### config.mk
export PLATFORM = ihp-sg13g2
export DESIGN_NAME = fp_add_normalize_flat
export DESIGN_NICKNAME = d
export VERILOG_FILES = /design/src/rtl/fp_pkg.sv /design/src/rtl/fp_add_normalize_if.sv /design/src/rtl/lzc48.sv /design/src/rtl/fp_add_normalize.sv /design/src/flat_wrapper.sv
export SDC_FILE = /design/constraint.sdc
export NUM_CORES = 1
export LEC_CHECK = 0
export ABC_CLOCK_PERIOD_IN_PS = 2950
export BUFFER_PORTS_ARGS = -buffer_cell sg13g2_buf_2
export CAP_MARGIN = 20
export CORE_MARGIN = 25
export CORE_UTILIZATION = 54
export DETAILED_ROUTE_END_ITERATION = 10
export PLACE_DENSITY = 0.89
export SLEW_MARGIN = 10
export SYNTH_ARGS = -nofsm -noshare
export SYNTH_HDL_FRONTEND = slang
export SYNTH_SLANG_ARGS = --single-unit
export TNS_END_PERCENT = 10
### constraint.sdc
create_clock -name clk -period 2.95 [get_ports clk]
set_clock_uncertainty 0.2 [all_clocks]
set_input_delay 0.4425 -clock clk [delete_from_list [all_inputs] [get_ports clk]]
set_output_delay 0.4425 -clock clk [all_outputs]
set_load 0.01 [all_outputs]
### src/rtl/fp_pkg.sv
// Shared definitions for the FP add normalize stage and the rounding stage
// that follows it.
//   EXP_MAX / EXP_W : largest biased exponent and exponent width
//   SUM_W / FRAC_W / GRS_W / LZ_W : datapath widths
//   pass_t : special-case flags, signs and rounding mode carried alongside the data
//   res_t  : one normalized result as held by S2 and the optional skid buffer
package fp_pkg;
  localparam int EXP_MAX = 255;
  localparam int EXP_W   = $clog2(EXP_MAX + 1);
  localparam int SUM_W   = 49;
  localparam int FRAC_W  = 23;
  localparam int GRS_W   = 24;
  localparam int LZ_W    = 6;

  typedef struct packed {
    logic       nan;
    logic       inf1;
    logic       inf2;
    logic       sign1;
    logic       sign2;
    logic       sign_res;
    logic [2:0] rm;
  } pass_t;

  typedef struct packed {
    logic [EXP_W-1:0]  exp_n;
    logic [FRAC_W-1:0] mant;
    logic [GRS_W-1:0]  grs;
    logic              uf;
    pass_t             pass;
  } res_t;
endpackage

### src/rtl/fp_add_normalize_if.sv
// Handshake + data bundle around the normalize stage.
//   upstream  : in_valid/in_ready, sum_mant, exp_in, special flags, signs, rm_in
//   downstream: out_valid/out_ready, exp_norm, mantissa_norm, grs, underflow,
//               registered pass-through copies (NaN, inf1, inf2, sign1, sign2, sign_res, rm)
// slave = the normalize block, master = the producer/consumer around it.
interface fp_add_normalize_if;
  import fp_pkg::*;
  logic              in_valid, in_ready;
  logic [SUM_W-1:0]  sum_mant;
  logic [EXP_W-1:0]  exp_in;
  logic              nan_in, inf1_in, inf2_in, sign1_in, sign2_in, sign_res_in;
  logic [2:0]        rm_in;
  logic              out_valid, out_ready;
  logic [EXP_W-1:0]  exp_norm;
  logic [FRAC_W-1:0] mantissa_norm;
  logic [GRS_W-1:0]  grs;
  logic              underflow;
  logic              NaN, inf1, inf2, sign1, sign2, sign_res;
  logic [2:0]        rm;

  modport slave (
    input  in_valid, sum_mant, exp_in, nan_in, inf1_in, inf2_in, sign1_in, sign2_in,
           sign_res_in, rm_in, out_ready,
    output in_ready, out_valid, exp_norm, mantissa_norm, grs, underflow,
           NaN, inf1, inf2, sign1, sign2, sign_res, rm
  );
  modport master (
    output in_valid, sum_mant, exp_in, nan_in, inf1_in, inf2_in, sign1_in, sign2_in,
           sign_res_in, rm_in, out_ready,
    input  in_ready, out_valid, exp_norm, mantissa_norm, grs, underflow,
           NaN, inf1, inf2, sign1, sign2, sign_res, rm
  );
endinterface

### src/rtl/lzc48.sv
// Combinational 48-bit leading-zero counter.
//   a    : input vector
//   cnt  : number of leading zeros (48 when a is all zero)
//   zero : a == 0
module lzc48
  import fp_pkg::*;
(
  input  logic [47:0]     a,
  output logic [LZ_W-1:0] cnt,
  output logic            zero
);
  // Scan upward; the highest set bit is the last to write cnt.
  always_comb begin
    cnt = LZ_W'(48);
    for (int i = 0; i < 48; i++)
      if (a[i]) cnt = LZ_W'(47 - i);
  end

  assign zero = ~|a;
endmodule

### src/rtl/fp_add_normalize.sv
// Two-stage normalize step of an FP adder.
//   clk, rst : clock, asynchronous active-high reset
//   io       : fp_add_normalize_if.slave (upstream/downstream handshakes + data)
// S1 registers the inputs and the leading-zero count; S2 registers the
// shifted result. Build option FP_NORM_SKID_EN adds a 2-entry skid buffer
// after S2 and drives in_ready from a register.
module fp_add_normalize
  import fp_pkg::*;
(
  input logic              clk,
  input logic              rst,
  fp_add_normalize_if.slave io
);
  pass_t            in_pass;
  logic [LZ_W-1:0]  lz;
  logic             lz_zero;
  logic             v1, v2, adv1, adv2, acc, in_rdy;
  logic [SUM_W-1:0] s1_sum;
  logic [EXP_W-1:0] s1_exp;
  logic [LZ_W-1:0]  s1_lz;
  logic             s1_zero;
  pass_t            s1_pass;
  res_t             nxt, s2, out_res;
  logic [FRAC_W+GRS_W-1:0] sh;

  assign in_pass = {io.nan_in, io.inf1_in, io.inf2_in, io.sign1_in, io.sign2_in,
                    io.sign_res_in, io.rm_in};

  lzc48 u_lzc (.a(io.sum_mant[SUM_W-2:0]), .cnt(lz), .zero(lz_zero));

  assign acc  = io.in_valid & in_rdy;
  assign adv1 = ~v1 | adv2;
  assign io.in_ready = in_rdy;

  always_ff @(posedge clk or posedge rst) begin
    if (rst) begin
      v1 <= 1'b0; s1_sum <= '0; s1_exp <= '0; s1_lz <= '0; s1_zero <= 1'b0; s1_pass <= '0;
      v2 <= 1'b0; s2 <= '0;
    end else begin
      if (adv1) begin
        v1 <= acc;
        if (acc) begin
          s1_sum  <= io.sum_mant;
          s1_exp  <= io.exp_in;
          s1_lz   <= lz;
          s1_zero <= lz_zero & ~io.sum_mant[SUM_W-1];
          s1_pass <= in_pass;
        end
      end
      if (adv2) begin
        v2 <= v1;
        if (v1) s2 <= nxt;
      end
    end
  end

  // Normalization. Only bits below the hidden bit are shifted, so the
  // hidden bit drops out and the result is fraction:grs directly.
  always_comb begin
    nxt      = '0;
    nxt.pass = s1_pass;
    sh       = s1_sum[FRAC_W+GRS_W-1:0] << s1_lz;
    if (s1_sum[SUM_W-1]) begin
      // Carry out: shift right by one, folding both low bits into sticky.
      // exp_in tops out at 254, so 255 is reachable and left for rounding to flag.
      nxt.exp_n = s1_exp + EXP_W'(1);
      nxt.mant  = s1_sum[SUM_W-2:GRS_W+1];
      nxt.grs   = {s1_sum[GRS_W:2], s1_sum[1] | s1_sum[0]};
    end else if (!s1_zero) begin
      if (EXP_W'(s1_lz) >= s1_exp) nxt.uf = 1'b1;
      else begin
        nxt.exp_n = s1_exp - EXP_W'(s1_lz);
        nxt.mant  = sh[FRAC_W+GRS_W-1:GRS_W];
        nxt.grs   = sh[GRS_W-1:0];
      end
    end
  end

`ifdef FP_NORM_SKID_EN
  logic [1:0] cnt, cnt_pop, cnt_n;
  logic [2:0] occ_n;
  logic       pop_f, push, direct, rdy_q, v1_n, v2_n;
  res_t       q0, q1;

  // S2 goes straight out when nothing is queued ahead of it; otherwise it
  // joins the queue behind older results to keep order.
  assign pop_f   = io.out_ready & (cnt != 2'd0);
  assign cnt_pop = cnt - {1'b0, pop_f};
  assign direct  = v2 & (cnt == 2'd0) & io.out_ready;
  assign push    = v2 & ~direct & (cnt_pop != 2'd2);
  assign cnt_n   = cnt_pop + {1'b0, push};
  assign adv2    = ~v2 | direct | push;
  assign v1_n    = adv1 ? acc : v1;
  assign v2_n    = adv2 ? v1 : v2;
  assign occ_n   = {2'b0, v1_n} + {2'b0, v2_n} + {1'b0, cnt_n};
  assign in_rdy  = rdy_q;
  assign io.out_valid = v2 | (cnt != 2'd0);
  assign out_res = (cnt != 2'd0) ? q0 : s2;

  // Ready is a cycle stale, so it is only advertised while a full entry of
  // slack remains; the queue can then never be overrun.
  always_ff @(posedge clk or posedge rst) begin
    if (rst) begin
      cnt <= 2'd0; rdy_q <= 1'b0; q0 <= '0; q1 <= '0;
    end else begin
      cnt   <= cnt_n;
      rdy_q <= occ_n < 3'd3;
      if (pop_f) q0 <= q1;
      if (push) begin
        if (cnt_pop == 2'd0) q0 <= s2;
        else                 q1 <= s2;
      end
    end
  end
`else
  assign adv2    = ~v2 | io.out_ready;
  assign in_rdy  = adv1;
  assign io.out_valid = v2;
  assign out_res = s2;
`endif

  assign io.exp_norm      = out_res.exp_n;
  assign io.mantissa_norm = out_res.mant;
  assign io.grs           = out_res.grs;
  assign io.underflow     = out_res.uf;
  assign {io.NaN, io.inf1, io.inf2, io.sign1, io.sign2, io.sign_res, io.rm} = out_res.pass;
endmodule

### src/flat_wrapper.sv
// flat-port wrapper written by rule: the top's interface ports become plain ports
module fp_add_normalize_flat import fp_pkg::*;
  (clk, rst, io_in_valid, io_sum_mant, io_exp_in, io_nan_in, io_inf1_in, io_inf2_in, io_sign1_in, io_sign2_in, io_sign_res_in, io_rm_in, io_out_ready, io_in_ready, io_out_valid, io_exp_norm, io_mantissa_norm, io_grs, io_underflow, io_NaN, io_inf1, io_inf2, io_sign1, io_sign2, io_sign_res, io_rm);
  fp_add_normalize_if io_i ();
  input logic clk;
  input logic rst;
  input wire logic [$bits(io_i.in_valid)-1:0] io_in_valid;
  input wire logic [$bits(io_i.sum_mant)-1:0] io_sum_mant;
  input wire logic [$bits(io_i.exp_in)-1:0] io_exp_in;
  input wire logic [$bits(io_i.nan_in)-1:0] io_nan_in;
  input wire logic [$bits(io_i.inf1_in)-1:0] io_inf1_in;
  input wire logic [$bits(io_i.inf2_in)-1:0] io_inf2_in;
  input wire logic [$bits(io_i.sign1_in)-1:0] io_sign1_in;
  input wire logic [$bits(io_i.sign2_in)-1:0] io_sign2_in;
  input wire logic [$bits(io_i.sign_res_in)-1:0] io_sign_res_in;
  input wire logic [$bits(io_i.rm_in)-1:0] io_rm_in;
  input wire logic [$bits(io_i.out_ready)-1:0] io_out_ready;
  output wire logic [$bits(io_i.in_ready)-1:0] io_in_ready;
  output wire logic [$bits(io_i.out_valid)-1:0] io_out_valid;
  output wire logic [$bits(io_i.exp_norm)-1:0] io_exp_norm;
  output wire logic [$bits(io_i.mantissa_norm)-1:0] io_mantissa_norm;
  output wire logic [$bits(io_i.grs)-1:0] io_grs;
  output wire logic [$bits(io_i.underflow)-1:0] io_underflow;
  output wire logic [$bits(io_i.NaN)-1:0] io_NaN;
  output wire logic [$bits(io_i.inf1)-1:0] io_inf1;
  output wire logic [$bits(io_i.inf2)-1:0] io_inf2;
  output wire logic [$bits(io_i.sign1)-1:0] io_sign1;
  output wire logic [$bits(io_i.sign2)-1:0] io_sign2;
  output wire logic [$bits(io_i.sign_res)-1:0] io_sign_res;
  output wire logic [$bits(io_i.rm)-1:0] io_rm;
  assign io_i.in_valid = io_in_valid;
  assign io_i.sum_mant = io_sum_mant;
  assign io_i.exp_in = io_exp_in;
  assign io_i.nan_in = io_nan_in;
  assign io_i.inf1_in = io_inf1_in;
  assign io_i.inf2_in = io_inf2_in;
  assign io_i.sign1_in = io_sign1_in;
  assign io_i.sign2_in = io_sign2_in;
  assign io_i.sign_res_in = io_sign_res_in;
  assign io_i.rm_in = io_rm_in;
  assign io_i.out_ready = io_out_ready;
  assign io_in_ready = io_i.in_ready;
  assign io_out_valid = io_i.out_valid;
  assign io_exp_norm = io_i.exp_norm;
  assign io_mantissa_norm = io_i.mantissa_norm;
  assign io_grs = io_i.grs;
  assign io_underflow = io_i.underflow;
  assign io_NaN = io_i.NaN;
  assign io_inf1 = io_i.inf1;
  assign io_inf2 = io_i.inf2;
  assign io_sign1 = io_i.sign1;
  assign io_sign2 = io_i.sign2;
  assign io_sign_res = io_i.sign_res;
  assign io_rm = io_i.rm;
  fp_add_normalize u_core (.clk(clk), .rst(rst), .io(io_i));
endmodule
==> reports/metrics.csv <==
stage;metric;value;unit
placed_design;final RePlAce weighted congestion;0.616;
cells_and_area;NumNets Final;1278;
hold_path;Hold Crit Start;io_in_valid;
sta;Fmax;431;MHz
sta;post-route setup TNS;0;ns
hold_path;WHS Endpoint;u_core.v1$_DFFE_PP0P_;
pwr;VDD IR-drop max;11900;uV
cts;CTS tree;built;
status;status;finished with violations;
worst_setup_path;R2R Path Start;u_core.s1_lz[0]$_DFFE_PP0P_;
grt;initial antenna violation count;0;
cts;clk slew on worst S/H paths;0.03;ns
worst_setup_path;Crit Reg-Reg Endpoint;u_core.io.mantissa_norm[19]$_DFFE_PP0P_;
yosys;Post-Syn Nets;1072;
detailed_routing;via count;8823;
yosys;register area share after synthesis;0.393;
cts;cts hold-fix bufs;0;
worst_setup_path;CP Capture Type;register;
yosys;ys flop type;dfrbpq_1;
sta;final setup fails;0;
worst_setup_path;R2R depth;10;
cells_and_area;layout cell share with drive strength beyond 1;0.172;
cells_and_area;Filler cells;1552;
cells_and_area;commonest non-fill, non-tap cell in the layout;mux2_1;
sta;max-fanout violation count;1;
grt;total gr overflow;0;
sta;Slew headroom;0.840;
cts;setup bufs post-CTS;0;
detailed_routing;drt total wl;43.5;mm
cts;clk sinks;140;
floorplan;Core ar.;31800;um2
cts;worst skew pair latency;0.38;ns
yosys;synthesized cell area;17500;um2
placed_design;IO Port Bufs;136;
floorplan;Cell Rows;47;
hold_path;Hold Path Class;in2reg;
status;failing checks;max-fanout violations;
placed_design;Post-Place Setup Slack;0.683;ns
yosys;yosys warns;1;
cts;H-tree Lvls;5;
detailed_routing;post-DR wirelength/cell;35.7;um
cells_and_area;post-layout util;0.628;
sta;Final Hold Viols;0;
cts;cts repair resizes;0;
grt;largest net degree at the start of global routing;17;
worst_setup_path;Worst Path Max Fanout;8;
yosys;Synth Register Bits;140;
cts;Root Driver;buf_8;
flow_run;max_cap viols;0;
sta;crit share post-route;0.787;
detailed_routing;vias per cell;7.24;
cts;Num CTS Buffers;49;
floorplan;I/O pin cnt;137;
floorplan;Initial Util;0.549;
pwr;PwrDens;365;nW/um2
sta;RSZ-0062 raised after global routing;no;
cells_and_area;# diodes;0;
grt;first-pass GRT wire length;64.3;mm
sta;fin crit period;2.32;ns
detailed_routing;total iterations of the first detailed-routing run;5;
worst_setup_path;Worst Path Arrival;2.37;ns
cts;Clock Path Buffers;3;
cells_and_area;most frequent cells in the layout;mux2_1, buf_2, dfrbpq_1;
yosys;Distinct cells, synth;42;
worst_setup_path;Critical Path Start Type;register;
grt;vias in the first global route;8691;
floorplan;n_taps;0;
placed_design;dpl hpwl;34.6;mm
pwr;leak pwr;0.890;uW
detailed_routing;antenna viol nets, final;0;
worst_setup_path;R2R Setup Slk;0.63;ns
floorplan;die extent in x;230;um
worst_setup_path;WS Path Type;reg2reg;
hold_path;hold path depth;2;
detailed_routing;Detailed Route Iter0 Violations;886;
yosys;Mapped Avg Cell Area;17.4;um2
cells_and_area;area added between synthesis and finish;14.3;%
sta;Tightest Pin Transition;0.401;ns
yosys;Mapped Cells;1002;
grt;total track usage;0.108;
detailed_routing;DRC viols;0;
sta;max-slew violation count;0;
floorplan;Die Area;52800;um2
sta;post-route setup slack;0.627;ns
worst_setup_path;Worst Path Required;3.00;ns
floorplan;Die Y;230;um
sequential cells by signal, summed over array words and instances (netlist names), 3 cells and up:
name	count
u_core.io.exp_norm	8
u_core.io.grs	24
u_core.io.mantissa_norm	23
u_core.io.rm	3
u_core.nxt	9
u_core.s1_exp	8
u_core.s1_lz	6
u_core.s1_sum	49
critical path, stage by stage (launching register included):
cell and delay (ns):
dfrbpq_1 0.28, buf_2 0.19, buf_2 0.17, buf_1 0.34, mux4_1 0.34, mux2_1 0.17
mux2_1 0.13, nor2_1 0.07, nor3_1 0.07, a21oi_1 0.17, o21ai_1 0.08
report_power, final:
part           total, uW  switching [uW]  internal (uW)
combinational       1690             881            804
clock               2340             718           1620
sequential          3260             236           3020
total               7280            1840           5450
area by class of cell:
type	instances	area (um2)	share of cell area
timing repair buffer	250	2070	0.104
inverter	50	285	0.0143
clock buffer	49	1500	0.0754
multi-input combinational	717	9180	0.460
sequential	140	6860	0.344
clock inverter	12	65.3	0.00327
synthesized netlist by cell type (all sizes together), types with 4 or more instances:
cell | count | area [um2]
xor2 | 4 | 58.1
and3 | 5 | 63.5
a221oi | 11 | 160
a21oi | 69 | 637
nor2b | 13 | 122
and2 | 18 | 163
a21o | 40 | 512
nand3 | 12 | 109
nand2b | 10 | 96.2
nand2 | 61 | 443
nor4 | 22 | 272
nor2 | 58 | 428
mux4 | 27 | 1030
a22oi | 50 | 542
buf | 94 | 1130
nor3 | 22 | 200
xnor2 | 10 | 145
or2 | 9 | 85.3
mux2 | 173 | 3140
dfrbpq | 140 | 6860
inv | 50 | 283
o21ai | 93 | 844
per-layer routing:
metal / vias up / wire length, um / track usage
Metal2: 4122 / 20100 / 0.256
Metal5: - / 270 / 0
Metal4: 39 / 2860 / 0.00469
Metal3: 497 / 20300 / 0.181
Metal1: 4165 / - / -
logic make-up after synthesis:
group / Yosys count / synth area share
AOI/OAI and AO/OA: 263 / 0.154
and+or+nand+nor: 240 / 0.121
muxes: 200 / 0.239
buffers and inverters: 145 / 0.0817
DFF: 140 / 0.393
xor gates and xnor gates: 14 / 0.0116
stage by stage:
stage | area [um2] | power [uW] | hold WS [ns] | instances
after CTS | 20000 | 7270 | 0.0248 | 1218
after global routing | 20000 | 7540 | 0.0215 | 1218
after floorplan | 17500 | 4340 | 0.0719 | 1002
after global placement | 18400 | 4860 | 0.0720 | 1157
final | 20000 | 7280 | 0.0539 | 1218
after detailed placement | 18400 | 4920 | 0.0753 | 1157
worst max path at each step:
stage                           startpoint                                       to  cells past startpoint
2_1_floorplan                          rst                u_core.io.NaN$_DFFE_PP0P_                      1
3_3_place_gp   u_core.s1_lz[0]$_DFFE_PP0P_   u_core.io.mantissa_norm[1]$_DFFE_PP0P_                     10
3_5_place_dp   u_core.s1_lz[0]$_DFFE_PP0P_   u_core.io.mantissa_norm[1]$_DFFE_PP0P_                     10
4_1_cts        u_core.s1_lz[0]$_DFFE_PP0P_  u_core.io.mantissa_norm[18]$_DFFE_PP0P_                     11
5_1_grt        u_core.s1_lz[0]$_DFFE_PP0P_   u_core.io.mantissa_norm[4]$_DFFE_PP0P_                      9
6_report       u_core.s1_lz[0]$_DFFE_PP0P_  u_core.io.mantissa_norm[19]$_DFFE_PP0P_                     10
Note: power is estimated with default switching activity, not from simulation.
